==> config.mk <==
export PLATFORM = asap7
export DESIGN_NAME = mem_arbiter
export DESIGN_NICKNAME = d
export VERILOG_FILES = /design/src/rtl/mem_arbiter.sv
export SDC_FILE = /design/constraint.sdc
export NUM_CORES = 1
export LEC_CHECK = 0
export BUFFER_PORTS_ARGS = -buffer_cell BUFx2_ASAP7_75t_R
export CAP_MARGIN = 10
export CORE_ASPECT_RATIO = 0.6
export CORE_MARGIN = 1
export CORE_UTILIZATION = 51
export CORNER = TC
export DETAILED_ROUTE_END_ITERATION = 8
export PLACE_DENSITY = 0.82
export SKIP_CTS_REPAIR_TIMING = 1
export SYNTH_ARGS = -nofsm -noshare
export SYNTH_HDL_FRONTEND = slang
export SYNTH_SLANG_ARGS = --single-unit
export TNS_END_PERCENT = 100
==> constraint.sdc <==
# times in ps, capacitances in fF
create_clock -name clk -period 260 [get_ports clk]
set_clock_uncertainty 20 [all_clocks]
set_input_delay 26 -clock clk [delete_from_list [all_inputs] [get_ports clk]]
set_output_delay 26 -clock clk [all_outputs]
set_load 0.5 [all_outputs]
==> src/rtl/mem_arbiter.sv <==
// Single-port memory arbiter between an instruction-fetch port and a load/store port.
// One transaction in flight at a time; all memory strobes and ready pulses are registered.
module mem_arbiter #(
  parameter int          RD_LAT    = 1,
  parameter bit          FIXED_PRI = 1'b0,
  parameter logic [15:0] PROT_TOP  = 16'h0000
) (
  input  logic        clk,
  input  logic        reset,
  input  logic        if_req,
  input  logic [15:0] if_addr,
  output logic        if_ready,
  output logic [15:0] if_rdata,
  input  logic        d_req,
  input  logic        d_we,
  input  logic [15:0] d_addr,
  input  logic [15:0] d_wdata,
  output logic        d_ready,
  output logic [15:0] d_rdata,
  output logic        d_err,
  output logic        r_en,
  output logic        w_en,
  output logic [15:0] addr,
  output logic [15:0] w_data,
  input  logic [15:0] r_data,
  output logic        busy,
  output logic [1:0]  state_dbg
);

  // Handshake: a port raises req and holds its command until the one-cycle ready pulse;
  // in that ready cycle it must drop req or present the next command.

  typedef enum logic [1:0] {IDLE, CMD, WAIT, DONE} state_t;

  localparam logic       OWN_FETCH = 1'b0;
  localparam logic       OWN_DATA  = 1'b1;
  localparam logic [2:0] CNT_INIT  = 3'(RD_LAT - 1);

  state_t      state_q, state_d;
  logic        owner_q, owner_d;
  logic        last_grant_q, last_grant_d;
  logic        we_q, we_d;
  logic        blocked_q, blocked_d;
  logic [2:0]  cnt_q, cnt_d;
  logic        r_en_q, r_en_d;
  logic        w_en_q, w_en_d;
  logic [15:0] addr_q, addr_d;
  logic [15:0] w_data_q, w_data_d;
  logic        if_ready_q, if_ready_d;
  logic        d_ready_q, d_ready_d;
  logic        d_err_q, d_err_d;
  logic [15:0] if_rdata_q, if_rdata_d;
  logic [15:0] d_rdata_q, d_rdata_d;
  logic        grant;
  logic [16:0] prot_diff;
  logic        below_prot;

  // Borrow out of d_addr - PROT_TOP means d_addr < PROT_TOP; PROT_TOP=0 never borrows.
  assign prot_diff  = {1'b0, d_addr} - {1'b0, PROT_TOP};
  assign below_prot = prot_diff[16];

  always_comb begin
    state_d      = state_q;
    owner_d      = owner_q;
    last_grant_d = last_grant_q;
    we_d         = we_q;
    blocked_d    = blocked_q;
    cnt_d        = cnt_q;
    r_en_d       = 1'b0;
    w_en_d       = 1'b0;
    addr_d       = addr_q;
    w_data_d     = w_data_q;
    if_ready_d   = 1'b0;
    d_ready_d    = 1'b0;
    d_err_d      = 1'b0;
    if_rdata_d   = if_rdata_q;
    d_rdata_d    = d_rdata_q;
    grant        = OWN_FETCH;

    case (state_q)
      IDLE: begin
        if (if_req || d_req) begin
          if (if_req && d_req) grant = FIXED_PRI ? OWN_DATA : ~last_grant_q;
          else                 grant = d_req ? OWN_DATA : OWN_FETCH;
          owner_d      = grant;
          last_grant_d = grant;
          we_d         = grant & d_we;
          addr_d       = grant ? d_addr : if_addr;
          if (grant) w_data_d = d_wdata;
          if (grant && d_we && below_prot) begin
            blocked_d = 1'b1;
            state_d   = DONE;
          end else begin
            blocked_d = 1'b0;
            r_en_d    = ~(grant & d_we);
            w_en_d    = grant & d_we;
            state_d   = CMD;
          end
        end
      end
      CMD: begin
        if (we_q) begin
          state_d = DONE;
        end else if (RD_LAT <= 1) begin
          if (owner_q) d_rdata_d = r_data;
          else         if_rdata_d = r_data;
          state_d = DONE;
        end else begin
          cnt_d   = CNT_INIT;
          state_d = WAIT;
        end
      end
      WAIT: begin
        // cnt holds the WAIT cycles still to go; the last one captures the read data.
        cnt_d = cnt_q - 3'd1;
        if (cnt_q == 3'd1) begin
          if (owner_q) d_rdata_d = r_data;
          else         if_rdata_d = r_data;
          state_d = DONE;
        end
      end
      DONE: begin
        if_ready_d = ~owner_q;
        d_ready_d  = owner_q;
        d_err_d    = owner_q & blocked_q;
        state_d    = IDLE;
      end
      default: state_d = IDLE;
    endcase
  end

  always_ff @(posedge clk) begin
    if (reset) begin
      state_q      <= IDLE;
      owner_q      <= OWN_FETCH;
      last_grant_q <= OWN_FETCH;
      we_q         <= 1'b0;
      blocked_q    <= 1'b0;
      cnt_q        <= 3'd0;
      r_en_q       <= 1'b0;
      w_en_q       <= 1'b0;
      addr_q       <= 16'h0000;
      w_data_q     <= 16'h0000;
      if_ready_q   <= 1'b0;
      d_ready_q    <= 1'b0;
      d_err_q      <= 1'b0;
      if_rdata_q   <= 16'h0000;
      d_rdata_q    <= 16'h0000;
    end else begin
      state_q      <= state_d;
      owner_q      <= owner_d;
      last_grant_q <= last_grant_d;
      we_q         <= we_d;
      blocked_q    <= blocked_d;
      cnt_q        <= cnt_d;
      r_en_q       <= r_en_d;
      w_en_q       <= w_en_d;
      addr_q       <= addr_d;
      w_data_q     <= w_data_d;
      if_ready_q   <= if_ready_d;
      d_ready_q    <= d_ready_d;
      d_err_q      <= d_err_d;
      if_rdata_q   <= if_rdata_d;
      d_rdata_q    <= d_rdata_d;
    end
  end

  assign r_en      = r_en_q;
  assign w_en      = w_en_q;
  assign addr      = addr_q;
  assign w_data    = w_data_q;
  assign if_ready  = if_ready_q;
  assign d_ready   = d_ready_q;
  assign d_err     = d_err_q;
  assign if_rdata  = if_rdata_q;
  assign d_rdata   = d_rdata_q;
  assign busy      = (state_q != IDLE);
  assign state_dbg = state_q;

endmodule

Word-level counts from Yosys, hierarchy flattened:

Index checks and enable logic that the tools add are counted.

* equality and inequality tests: 7
* add/sub/neg operators: 1
* bitwise operators: 6
* mux-type cells: 16
* reductions and logical operators: 11

Operators with widths (count)
* 16-bit 2-to-1 mux: 7
* 16-bit case mux with 2 select lines: 2
* 2-bit case mux with 4 select lines: 1
* 2-bit inequality test (second input constant): 3
* 3-bit AND reduction: 2
* 1-bit inverter: 5
* 2-bit == test (second input constant): 2
* 1-bit 2-to-1 mux: 4
* 2-bit 2-to-1 mux: 2
* 2-bit AND reduction: 2
* 2-bit nonzero test: 2
* 3-bit by 1-bit == test with 1-bit output (second input constant): 1
* 3-bit OR reduction: 1
* 3-bit by 1-bit subtractor with 3-bit output (second input constant): 1
* 2-bit by 1-bit == test with 1-bit output (second input constant): 1
* 2-bit logical NOT: 1
* 2-bit OR reduction: 1
* 1-bit AND: 1
* 1-bit logical AND: 1
* 1-bit logical OR: 1

* output and inout port bits: 72
* register bits after elaboration: 75
* logic and storage cells: 53
* input bits: 69

Longest topological paths before layout:

Gate-level depths: netlist of run 1.

* word-level depth: 6
* mapped depth: 6
* gate-level depth less buffers: 4

Worst setup path before layout of run 1:

No wires, ideal clock.

* kind: register -> register
* start: register last_grant_q (netlist name)
* end: register d_rdata_q[10] (netlist: d_rdata[10])
* path slack: 9.5 ps
* required time: 219.9 ps
* setup time: 20.1 ps
* path buffers: 1
* arrival time: 210.4 ps
* cell stages (with the launch flop): 6
* clock period less this slack: 250.5 ps
* cells stage by stage: DFFHQNx1 INVx2 AND4x2 BUFx2 OR3x1 OA211x2

RTL lines
* to (signal assigned): RTL line 164 `d_rdata_q <= d_rdata_d;`
* to (decl): RTL line 53 `logic [15:0] d_rdata_q, d_rdata_d;`

==> results of run 1 <==
## through the flow
stage	setup TNS (ps)	hold WS, ps	instances	setup WS (ps)	cell area (um2)
global placement	0	30.06	562	13.35	60.49
detailed placement	0	29.97	562	10.57	60.49
CTS	0	-41.17	577	4.064	62.02
floorplan	0	10.27	377	9.502	49.40
finish	0	6.249	677	4.129	69.34
global route	-0.4457	2.156	677	-0.4457	69.34
## cells in the mapped netlist (all sizes together)
| cell type | count | area [um2] |
|---|---|---|
| BUF | 27 | 2.624 |
| OR4 | 2 | 0.2041 |
| AND2 | 5 | 0.4957 |
| NAND2 | 17 | 1.545 |
| OA211 | 48 | 5.599 |
| OR2 | 1 | 0.08748 |
| TIELO | 1 | 0.04374 |
| OR3 | 16 | 1.400 |
| INV | 95 | 4.287 |
| AND5 | 2 | 0.5832 |
| NOR2 | 4 | 0.4666 |
| AO22 | 17 | 2.231 |
| OA21 | 22 | 2.245 |
| DFFHQN | 75 | 21.87 |
| AND4 | 4 | 0.4228 |
| AO21 | 18 | 1.575 |
| AOI211 | 16 | 2.799 |
| AO211 | 1 | 0.2333 |
| AND3 | 4 | 0.3645 |
| XNOR2 | 2 | 0.3208 |
## cell families after synthesis
logic type / Yosys count / share of synthesized area [%]
AO/OA/AOI/OAI: 122 / 29.72
buffers and inverters: 122 / 13.99
AND/OR/NAND/NOR: 55 / 11.28
other: 1 / 0.08855
flip-flops: 75 / 44.27
XOR/XNOR: 2 / 0.6494
## flip-flops by register name, summed over array words and instances (netlist names), 2 cells and up
name	flops
if_rdata	16
w_data	16
state_dbg	2
addr	16
d_rdata	16
cnt_q	3
## layout by cell type (no fill, tap or decap), types with 12 or more instances in the layout
cell and count:
BUFx2 239, INVx1 92, DFFHQNx1 75, OA211x2 48
OA21x2 22, AO21x1 18, AO22x1 17, OR3x1 16
AOI211x1 16, NAND2x1 16, BUFx3 12
## power groups by stage
stage | Sequential (mW) | Clock [mW] | Combinational (mW)
floorplan | 0.419 | 0 | 0.129
global placement | 0.421 | 0 | 0.189
detailed placement | 0.421 | 0 | 0.191
CTS | 0.407 | 0.211 | 0.192
global route | 0.409 | 0.222 | 0.229
finish | 0.407 | 0.209 | 0.218
## metal layers
metal,part of all wire [%],GRT usage (%),up-vias
M6,0,0,0
M3,44,16.81,346
M7,0,0,-
M2,37,22.76,2235
M5,5.7,4.334,0
M1,-,-,1735
M4,13,5.232,98
## layout make-up
type | count | area (um2) | share of cell area [%]
sequential | 75 | 21.87 | 31.54
multi-input combinational | 179 | 20.57 | 29.67
timing repair buffer | 258 | 19.46 | 28.07
inverter | 95 | 4.287 | 6.182
tap | 54 | 1.575 | 2.271
clock buffer | 11 | 1.239 | 1.787
clock inverter | 4 | 0.2916 | 0.4205
tie | 1 | 0.04374 | 0.06308
## worst max-delay path, delay by kind of cell, from the launching register on
family / cells / cell delay [ps]
compound gates: 2 / 42
buf+inv: 2 / 75
flops: 1 / 63
simple gates: 1 / 45
## final timing paths
kind	cells after the start	end	slack, ps	start
max	5	if_rdata[14]	4	last_grant_q
min reg2reg	1	if_rdata[13]	38	if_rdata[13]
max reg2reg	5	if_rdata[14]	4	last_grant_q
min	4	w_data[5]	6	d_wdata[5]
==> reports/metrics.cfg, run 1 <==
[status]
status=finished, final reports clean

[route]
wl_per_cell_um=1.852
dr.pass1.iters=4
drc=0
drt-initial-drc-count=84
m3_wirelength_um=553
m2Wirelength_um=460
via_per_inst=6.520
wirelength_um=1254
wl_m4_um=168
via_count=4414
drtAntennaViolNets=0

[pwr]
combPwrFrac_pct=26.1
vdd_drop_max_mv=3.876
totalPowerFinal_uw=834.7
intPower_uw=604.4
power_switching_uw=230.2
clock_power_share_pct=25.1
power_leakage_nw=64.04
power_density_nw_per_um2=12040
seq_power_share_pct=48.8
swShare_pct=27.58

[synth]
ys_ff_latch=75
synth_cell_types=31
syn_inst=377
syn_area_um2=49.40
postSynthNetCount=446
synth.avg_cell_area_um2=0.1310
yosys_warnings=1
ys_seq_area_share_pct=44.27

[grt]
grt-ovfl-total=0
grt_pass1_vias=3791
grt.total_usage_pct=9.943
grt_pass1_wl_um=1764
grt_max_degree=38

[worst_setup_path]
path_max_fanout=20
crit_required_ps=295
setup.worst_path.start_class=flip-flop
cp.arrival_ps=291
critPathKind=flip-flop to flip-flop
endpoint_kind=flip-flop
critPathSlowestCell=DFFHQNx1
cp_cell_sequence=BUFx4f, AND4x1, BUFx3, OA21x2, AOI211x1
slowest_delay_ps=63

[sta]
drv_slew=0
finalCriticalPeriod_ps=255.9
worst_pin_slew_ps=115.0
finalHoldViolCount=0
setup_viol=0
fin_crit_sh_pct=98.41
relSlewSlack_pct=64.06
max_freq_mhz=3908

[clock_tree]
clockRootBuffer=BUFx4
path_clk_slew_ps=25
cts_tree=done
cts_buffer_depth=2
clock-sinks=75
h-tree-depth=3
cts-buffers-inserted=9
insertion_delay_ps=62

[place]
io_buffers=139
place.gp.congestion=0.5468
place_hpwl_um=865.4

[die]
start_util_pct=53.62
core_area_um2=92.12
die-area_um2=141.5
fp-row-count=27
fp.dieH_um=9.623
die_x_um=14.71
io_pins=141

[flow_run]
maxCapViolations=0

[final_layout]
fillers=467
layout.nets=688
drive_gt1_share_pct=58.11
area.growth.synth_to_final_pct=40.38
fin_util_pct=75.28
diodes=0

[min_path]
hold_class=primary input to flip-flop

(Power assumes the default switching activity.)
==> run 2, diff against run 1 <==
--- a/config.mk
+++ b/config.mk
@@ -7,7 +7,7 @@
 export LEC_CHECK = 0
 export BUFFER_PORTS_ARGS = -buffer_cell BUFx2_ASAP7_75t_R
 export CAP_MARGIN = 10
-export CORE_ASPECT_RATIO = 0.6
+export CORE_ASPECT_RATIO = 1.1
 export CORE_MARGIN = 1
 export CORE_UTILIZATION = 51
 export CORNER = TC
==> run 2 against run 1 <==
Compared with the run above: the run now ends with hold timing unresolved; combinational power rose by 5%; sequential power barely moved; final cell count rose by 7.1%; sequential share of layout area fell by 1.3 points; final area rose by 4.3%; non-clock buffer count rose by 26; register-to-register slack got worse by 2 ps; global-route usage fell by 0.49 points; wire length rose by 5.8%; core utilization rose by 2.2 points; critical path depth rose by 1.
==> reports/metrics.cfg, run 2 (synthesis gave the netlist of run 1 again) <==
[final_layout]
diodes=0  ; unchanged
final_common_cell=BUFx2  ; unchanged
multi_input_area_um2=20.83  ; was 20.57 um2
fin_util_pct=77.52  ; was 75.28%
layout.nets=716  ; was 688
final_cells=725  ; was 677
drive_gt1_share_pct=59.91  ; was 58.11%
fin_area_um2=72.35  ; was 69.34 um2
area.growth.synth_to_final_pct=46.46  ; was 40.38%
fillers=393  ; was 467
seq_area_um2=21.87  ; unchanged
most-common-layout-cells=BUFx2 (270), INVx1 (92), DFFHQNx1 (75), OA211x2 (48), OA21x2 (22)  ; was BUFx2 (239), INVx1 (92), DFFHQNx1 (75), OA211x2 (48), OA21x2 (22)

[sta]
finalHoldViolCount=2  ; was 0
whs_ps=-0.9304  ; was 6.249 ps
relSlewSlack_pct=66.24  ; was 64.06%
setup_viol=0  ; unchanged
drv_slew=0  ; unchanged
max_freq_mhz=3884  ; was 3908 MHz
fin_crit_sh_pct=99.02  ; was 98.41%
final.setup.worst_slack_ps=2.545  ; was 4.129 ps
worst_pin_slew_ps=108.0  ; was 115.0 ps
finalCriticalPeriod_ps=257.5  ; was 255.9 ps

[worst_setup_path]
r2r.worst_path.cells=6  ; was 5
critPathSlowestCell=DFFHQNx1  ; unchanged
path_max_fanout=6  ; was 20
setup.worst_path.start_class=flip-flop  ; unchanged
critPathTopFamily=buffers and inverters  ; unchanged
r2r_end=d_rdata[15]  ; was if_rdata[14]
slowest_delay_ps=68  ; was 63 ps
path_buf_inv=3  ; was 2
cp.arrival_ps=292  ; was 291 ps
r2r-start=state_dbg[1]  ; was last_grant_q
cp_cell_sequence=BUFx6f, INVx8, AND5x2, BUFx3, OR3x1, OA211x2  ; was BUFx4f, AND4x1, BUFx3, OA21x2, AOI211x1
endpoint_kind=flip-flop  ; unchanged
crit_required_ps=294  ; was 295 ps
r2r_setup_slack_ps=3  ; was 4 ps
critPathKind=flip-flop to flip-flop  ; unchanged

[clock_tree]
insertion_delay_ps=66  ; was 62 ps
cts_buffer_depth=2  ; unchanged
clockRootBuffer=BUFx2  ; was BUFx4
h-tree-depth=3  ; unchanged
cts-buffers-inserted=9  ; unchanged
path_clk_slew_ps=39  ; was 25 ps
clock-sinks=75  ; unchanged
cts_tree=done  ; unchanged

[die]
start_util_pct=52.93  ; was 53.62%
fp-row-count=37  ; was 27
fp.dieH_um=12.32  ; was 9.623 um
core_area_um2=93.33  ; was 92.12 um2
die-area_um2=140.3  ; was 141.5 um2
io_pins=141  ; unchanged
die_x_um=11.38  ; was 14.71 um

[pwr]
clock_power_share_pct=26.9  ; was 25.1%
vdd_drop_max_mv=5.169  ; was 3.876 mV
intPower_uw=633.5  ; was 604.4 uW
power_density_nw_per_um2=12010  ; was 12040 nW/um2
totalPowerFinal_uw=869.2  ; was 834.7 uW
power_leakage_nw=66.78  ; was 64.04 nW
swShare_pct=27.11  ; was 27.58%
combPwrFrac_pct=26.4  ; was 26.1%
power_switching_uw=235.6  ; was 230.2 uW
seq_power_share_pct=46.7  ; was 48.8%

[place]
io_buffers=139  ; unchanged
place.gp.congestion=0.5462  ; was 0.5468
placed_area_um2=60.99  ; was 60.49 um2
dp.cells=583  ; was 562
pre_cts_ws_ps=3.912  ; was 10.57 ps
place_hpwl_um=800.8  ; was 865.4 um

[route]
dr.pass1.iters=4  ; unchanged
drt-initial-drc-count=101  ; was 84
drtAntennaViolNets=0  ; unchanged
via_per_inst=6.440  ; was 6.520
wirelength_um=1327  ; was 1254 um
drc=0  ; unchanged
via_count=4669  ; was 4414
wl_per_cell_um=1.830  ; was 1.852 um

[status]
status=finished with violations  ; was finished, final reports clean
violations=hold timing

[grt]
grt.total_usage_pct=9.454  ; was 9.943%
grt_pass1_wl_um=1697  ; was 1764 um
grt_pass1_vias=3758  ; was 3791
grt-ovfl-total=0  ; unchanged
grt_max_degree=38  ; unchanged

[min_path]
hold_class=primary input to flip-flop  ; unchanged
hp-start=d_wdata[2]  ; was d_wdata[5]
holdPathStages=4  ; unchanged
hold_end=w_data[2]  ; was w_data[5]

[flow_run]
maxCapViolations=0  ; unchanged

-- run 2: final cells by class --
class | instances | area share, %
multi-input cells | 181 | 28.80
tie cells | 1 | 0.06046
well taps | 74 | 2.983
repair buffers | 284 | 29.56
flip-flops and latches | 75 | 30.23
inverters | 95 | 5.925
clock buffers | 13 | 2.237
clock inverters | 2 | 0.2015
-- run 2: power groups by stage --
| stage | sequential, mW | clock [mW] | combinational, mW |
|---|---|---|---|
| 5_1_grt | 0.408 | 0.244 | 0.241 |
| 2_1_floorplan | 0.419 | 0 | 0.129 |
| 3_5_place_dp | 0.421 | 0 | 0.189 |
| 3_3_place_gp | 0.420 | 0 | 0.187 |
| 6_report | 0.406 | 0.234 | 0.229 |
| 4_1_cts | 0.405 | 0.235 | 0.191 |
-- run 2: how the worst max path moves through the flow --
stage / end / from / cells past startpoint / slack (ps)
after floorplan: d_rdata[10] / last_grant_q / 5 / 10
after global placement: d_rdata[6] / state_dbg[1] / 6 / 9
after detailed placement: d_rdata[8] / state_dbg[1] / 6 / 4
after CTS: d_rdata[8] / state_dbg[1] / 6 / 1
after global routing: d_rdata[1] / state_dbg[1] / 6 / -3
final: d_rdata[15] / state_dbg[1] / 6 / 3
-- run 2: worst reg2reg max path: cells and delay by family (launching register included) --
kind / cells / stage delay, ps
AOI/OAI and AO/OA: 1 / 27
buffers and inverters: 3 / 70
DFF: 1 / 68
and+or+nand+nor: 2 / 62
-- run 2: stage by stage --
stage / hold WS, ps / TNS, ps
6_report: -0.9304 / 0
5_1_grt: -5.231 / -7.389
4_1_cts: -46.08 / 0
3_5_place_dp: 29.78 / 0
3_3_place_gp: 29.72 / 0
2_1_floorplan: 10.27 / 0
-- run 2: metal layers --
| metal | track usage, % | wire (um) | vias up | part of all wire (%) |
|---|---|---|---|---|
| M5 | 4.467 | 84 | 0 | 6.3 |
| M2 | 18.89 | 397 | 2386 | 30 |
| M3 | 18.07 | 663 | 378 | 50 |
| M1 | - | - | 1795 | - |
| M4 | 5.328 | 180 | 110 | 14 |
| M7 | 0 | 0 | - | 0 |
| M6 | 0 | 0 | 0 | 0 |
==> run 3, diff against run 2 <==
--- a/config.mk
+++ b/config.mk
@@ -5,15 +5,18 @@
 export SDC_FILE = /design/constraint.sdc
 export NUM_CORES = 1
 export LEC_CHECK = 0
+export ABC_AREA = 1
 export BUFFER_PORTS_ARGS = -buffer_cell BUFx2_ASAP7_75t_R
 export CAP_MARGIN = 10
 export CORE_ASPECT_RATIO = 1.1
 export CORE_MARGIN = 1
-export CORE_UTILIZATION = 51
+export CORE_UTILIZATION = 52
 export CORNER = TC
 export DETAILED_ROUTE_END_ITERATION = 8
 export PLACE_DENSITY = 0.82
+export SETUP_SLACK_MARGIN = 50.0
 export SKIP_CTS_REPAIR_TIMING = 1
+export SLEW_MARGIN = 20
 export SYNTH_ARGS = -nofsm -noshare
 export SYNTH_HDL_FRONTEND = slang
 export SYNTH_SLANG_ARGS = --single-unit
==> run 3 against run 2 <==
Compared with the run above: largest power group is now combinational cells; non-clock buffer count is 99 higher; clock power up 24%; synthesized cell count is 13% higher; core utilization grew 14 points; final area is 32% higher; register-to-register slack lost 11 ps; die area up 8.7%; sequential power up 1%; sequential share of layout area is 7.2 points lower; count of clock-buffer cells in the layout rose by 3; critical path type unchanged; the run ends with hold timing, setup timing unresolved.
==> reports/metrics.cfg, run 3 <==
[status]
status=finished with violations  ; unchanged
violations=hold timing, setup timing  ; was hold timing

[die]
core_area_um2=103.5  ; was 93.33 um2
fp.dieH_um=12.85  ; was 12.32 um
start_util_pct=53.80  ; was 52.93%
fp-row-count=39  ; was 37
die-area_um2=152.5  ; was 140.3 um2
io_pins=141  ; unchanged
die_x_um=11.87  ; was 11.38 um

[worst_setup_path]
setup.worst_path.start_class=flip-flop  ; unchanged
startpoint=state_dbg[0]  ; was state_dbg[1]
r2r-start=state_dbg[0]  ; was state_dbg[1]
path_max_fanout=6  ; unchanged
cp.arrival_ps=300  ; was 292 ps
critPathKind=flip-flop to flip-flop  ; unchanged
crit_required_ps=292  ; was 294 ps
r2r_setup_slack_ps=-8  ; was 3 ps
endpoint_kind=flip-flop  ; unchanged
r2r_end=d_rdata[8]  ; was d_rdata[15]
critPathCapture=d_rdata[8]  ; was d_rdata[15]
r2r.worst_path.cells=8  ; was 6

[synth]
ys_seq_area_share_pct=39.28  ; was 44.27%
synth_cell_types=26  ; was 31
syn_inst=426  ; was 377
synth_simple_gate_area_share_pct=23.36  ; was 11.28%
synth_compound_area_share_pct=25.14  ; was 29.72%
postSynthNetCount=495  ; was 446
synthXorXnorAreaFrac_pct=0  ; was 0.6494%
async_flop_share_pct=0  ; unchanged
synth.most_common_cell=DFFHQNx1  ; was INVx1
synth.avg_cell_area_um2=0.1307  ; was 0.1310 um2
syn_area_um2=55.68  ; was 49.40 um2
synthTopCellsByArea=DFFHQNx1 (39%), OAI21x1 (13%), NAND3x1 (9.8%)  ; was DFFHQNx1 (44%), OA211x2 (11%), INVx1 (8.1%)
synthFlopType=DFFHQNx1  ; unchanged
synth_area_leader_cell=DFFHQNx1  ; unchanged
synth_comb_area_leader=compound AO/OA/AOI/OAI gates  ; unchanged
ys_ff_latch=75  ; unchanged
synth_common_cells=DFFHQNx1 (75), INVx1 (74), OAI21x1 (62)  ; was INVx1 (92), DFFHQNx1 (75), OA211x2 (48)
yosys_warnings=1  ; unchanged
synth_top_area_share_pct=39.28  ; was 44.27%
synth_fa_ha_area_share_pct=0  ; unchanged

[route]
wl_per_cell_um=2.217  ; was 1.830 um
via_count=5571  ; was 4669
drc=0  ; unchanged
via_per_inst=6.367  ; was 6.440
wirelength_um=1940  ; was 1327 um
dr.pass1.iters=4  ; unchanged
drtAntennaViolNets=0  ; unchanged
drt-initial-drc-count=83  ; was 101

[pwr]
vdd_drop_max_mv=6.172  ; was 5.169 mV
power_leakage_nw=96.13  ; was 66.78 nW
swShare_pct=32.70  ; was 27.11%
seq_power_share_pct=35.0  ; was 46.7%
power_density_nw_per_um2=12340  ; was 12010 nW/um2
clock_power_share_pct=24.6  ; was 26.9%
intPower_uw=790.6  ; was 633.5 uW
totalPowerFinal_mw=1.175  ; was 869.2 uW
combPwrFrac_pct=40.4  ; was 26.4%
power_switching_uw=384.1  ; was 235.6 uW

[min_path]
hp-start=if_addr[4]  ; was d_wdata[2]
hold_class=primary input to flip-flop  ; unchanged
holdPathStages=4  ; unchanged

[grt]
grt_pass1_vias=4063  ; was 3758
grt_max_degree=35  ; was 38
grt.total_usage_pct=9.265  ; was 9.454%
grt-ovfl-total=0  ; unchanged
grt_pass1_wl_um=1838  ; was 1697 um

[clock_tree]
h-tree-depth=3  ; unchanged
cts_tree=done  ; unchanged
path_clk_slew_ps=40  ; was 39 ps
clockRootBuffer=BUFx2  ; unchanged
cts_buffer_depth=2  ; unchanged
clock-sinks=75  ; unchanged
insertion_delay_ps=67  ; was 66 ps
cts-buffers-inserted=9  ; unchanged

[final_layout]
drive_gt1_share_pct=63.49  ; was 59.91%
layout.nets=861  ; was 716
final_common_cell=BUFx2  ; unchanged
most-common-layout-cells=BUFx2 (262), BUFx3 (98), DFFHQNx1 (72), OAI21x1 (62), INVx2 (48)  ; was BUFx2 (270), INVx1 (92), DFFHQNx1 (75), OA211x2 (48), OA21x2 (22)
diodes=0  ; unchanged
area.growth.synth_to_final_pct=71.01  ; was 46.46%
fin_area_um2=95.22  ; was 72.35 um2

[sta]
drv_slew=0  ; unchanged
rsz0062_at_grt=yes
max_freq_mhz=3727  ; was 3884 MHz
finalHoldViolCount=17  ; was 2
fin_crit_sh_pct=103.2  ; was 99.02%
setup_viol=31  ; was 0
whs_ps=-25.34  ; was -0.9304 ps
finalCriticalPeriod_ps=268.3  ; was 257.5 ps
relSlewSlack_pct=57.81  ; was 66.24%
worst_pin_slew_ps=135.0  ; was 108.0 ps
final.setup.worst_slack_ps=-8.286  ; was 2.545 ps

[place]
place.gp.congestion=0.5495  ; was 0.5462
pre_cts_ws_ps=9.771  ; was 3.912 ps
place_hpwl_um=864.3  ; was 800.8 um
placed_area_um2=67.97  ; was 60.99 um2
io_buffers=139  ; unchanged

[flow_run]
maxCapViolations=0  ; unchanged

run 3: changes by cell type after synthesis, moves of 13 or more:
cell      change
OAI21x1      +62
OA211x2      -48
AOI21x1      +39
NAND3x1      +34
OA21x2       -20
INVx1        -18
AO22x1       -17
AOI211x1     -16
NOR2x1       +14
AND3x1       +13
run 3: worst min path at each step:
stage,end,slack [ps]
2_1_floorplan,addr[0],14
3_3_place_gp,addr[6],32
3_5_place_dp,addr[6],32
4_1_cts,addr[6],-47
5_1_grt,addr[4],-28
6_report,addr[4],-25
run 3: stage by stage:
step | setup TNS, ps | instances | util [%]
2_1_floorplan | 0 | 426 | -
3_3_place_gp | 0 | 628 | 65.68
3_5_place_dp | 0 | 628 | 65.68
4_1_cts | -35.15 | 644 | 67.85
5_1_grt | -354.8 | 875 | 92.01
6_report | -142.6 | 875 | 92.01
run 3: layout make-up:
cell class	count	area (um2)
well taps	78	2.274
multi-input cells	239	30.47
fillers	273	8.267
inverters	81	4.549
tie cells	1	0.04374
repair buffers	383	33.59
flip-flops and latches	75	21.91
repair inverters	2	0.1312
clock buffers	16	2.245
run 3: power by group through the flow:
stage / Sequential, mW / Combinational [mW] / Clock (mW)
after global placement: 0.420 / 0.278 / 0
after global routing: 0.412 / 0.489 / 0.296
after CTS: 0.404 / 0.283 / 0.284
after floorplan: 0.419 / 0.214 / 0
final: 0.411 / 0.474 / 0.289
after detailed placement: 0.420 / 0.282 / 0
run 3: logic make-up (layout without fill, tap and decap cells):
| logic type | after synthesis | count (layout) |
|---|---|---|
| compound gates | 124 | 124 |
| buf+inv | 111 | 482 |
| flops | 75 | 75 |
| other cells | 1 | 1 |
| simple gates | 115 | 115 |
run 3: critical path, cell delays in order (launching register included):
cell and delay (ps):
DFFHQNx2 82, INVx5 16, NOR2x2 20, INVx2 10, OAI21x1 21, BUFx6f 29
BUFx12f 23, NAND3x2 12, AOI21x1 14
run 3: layer usage:
metal / wire length (um) / GRT usage [%] / vias to the layer above
M7: 0 / 0 / -
M6: 0 / 0 / 0
M5: 73 / 3.676 / 0
M4: 244 / 5.966 / 87
M3: 1062 / 17.19 / 485
M2: 560 / 19.10 / 2912
M1: - / - / 2087
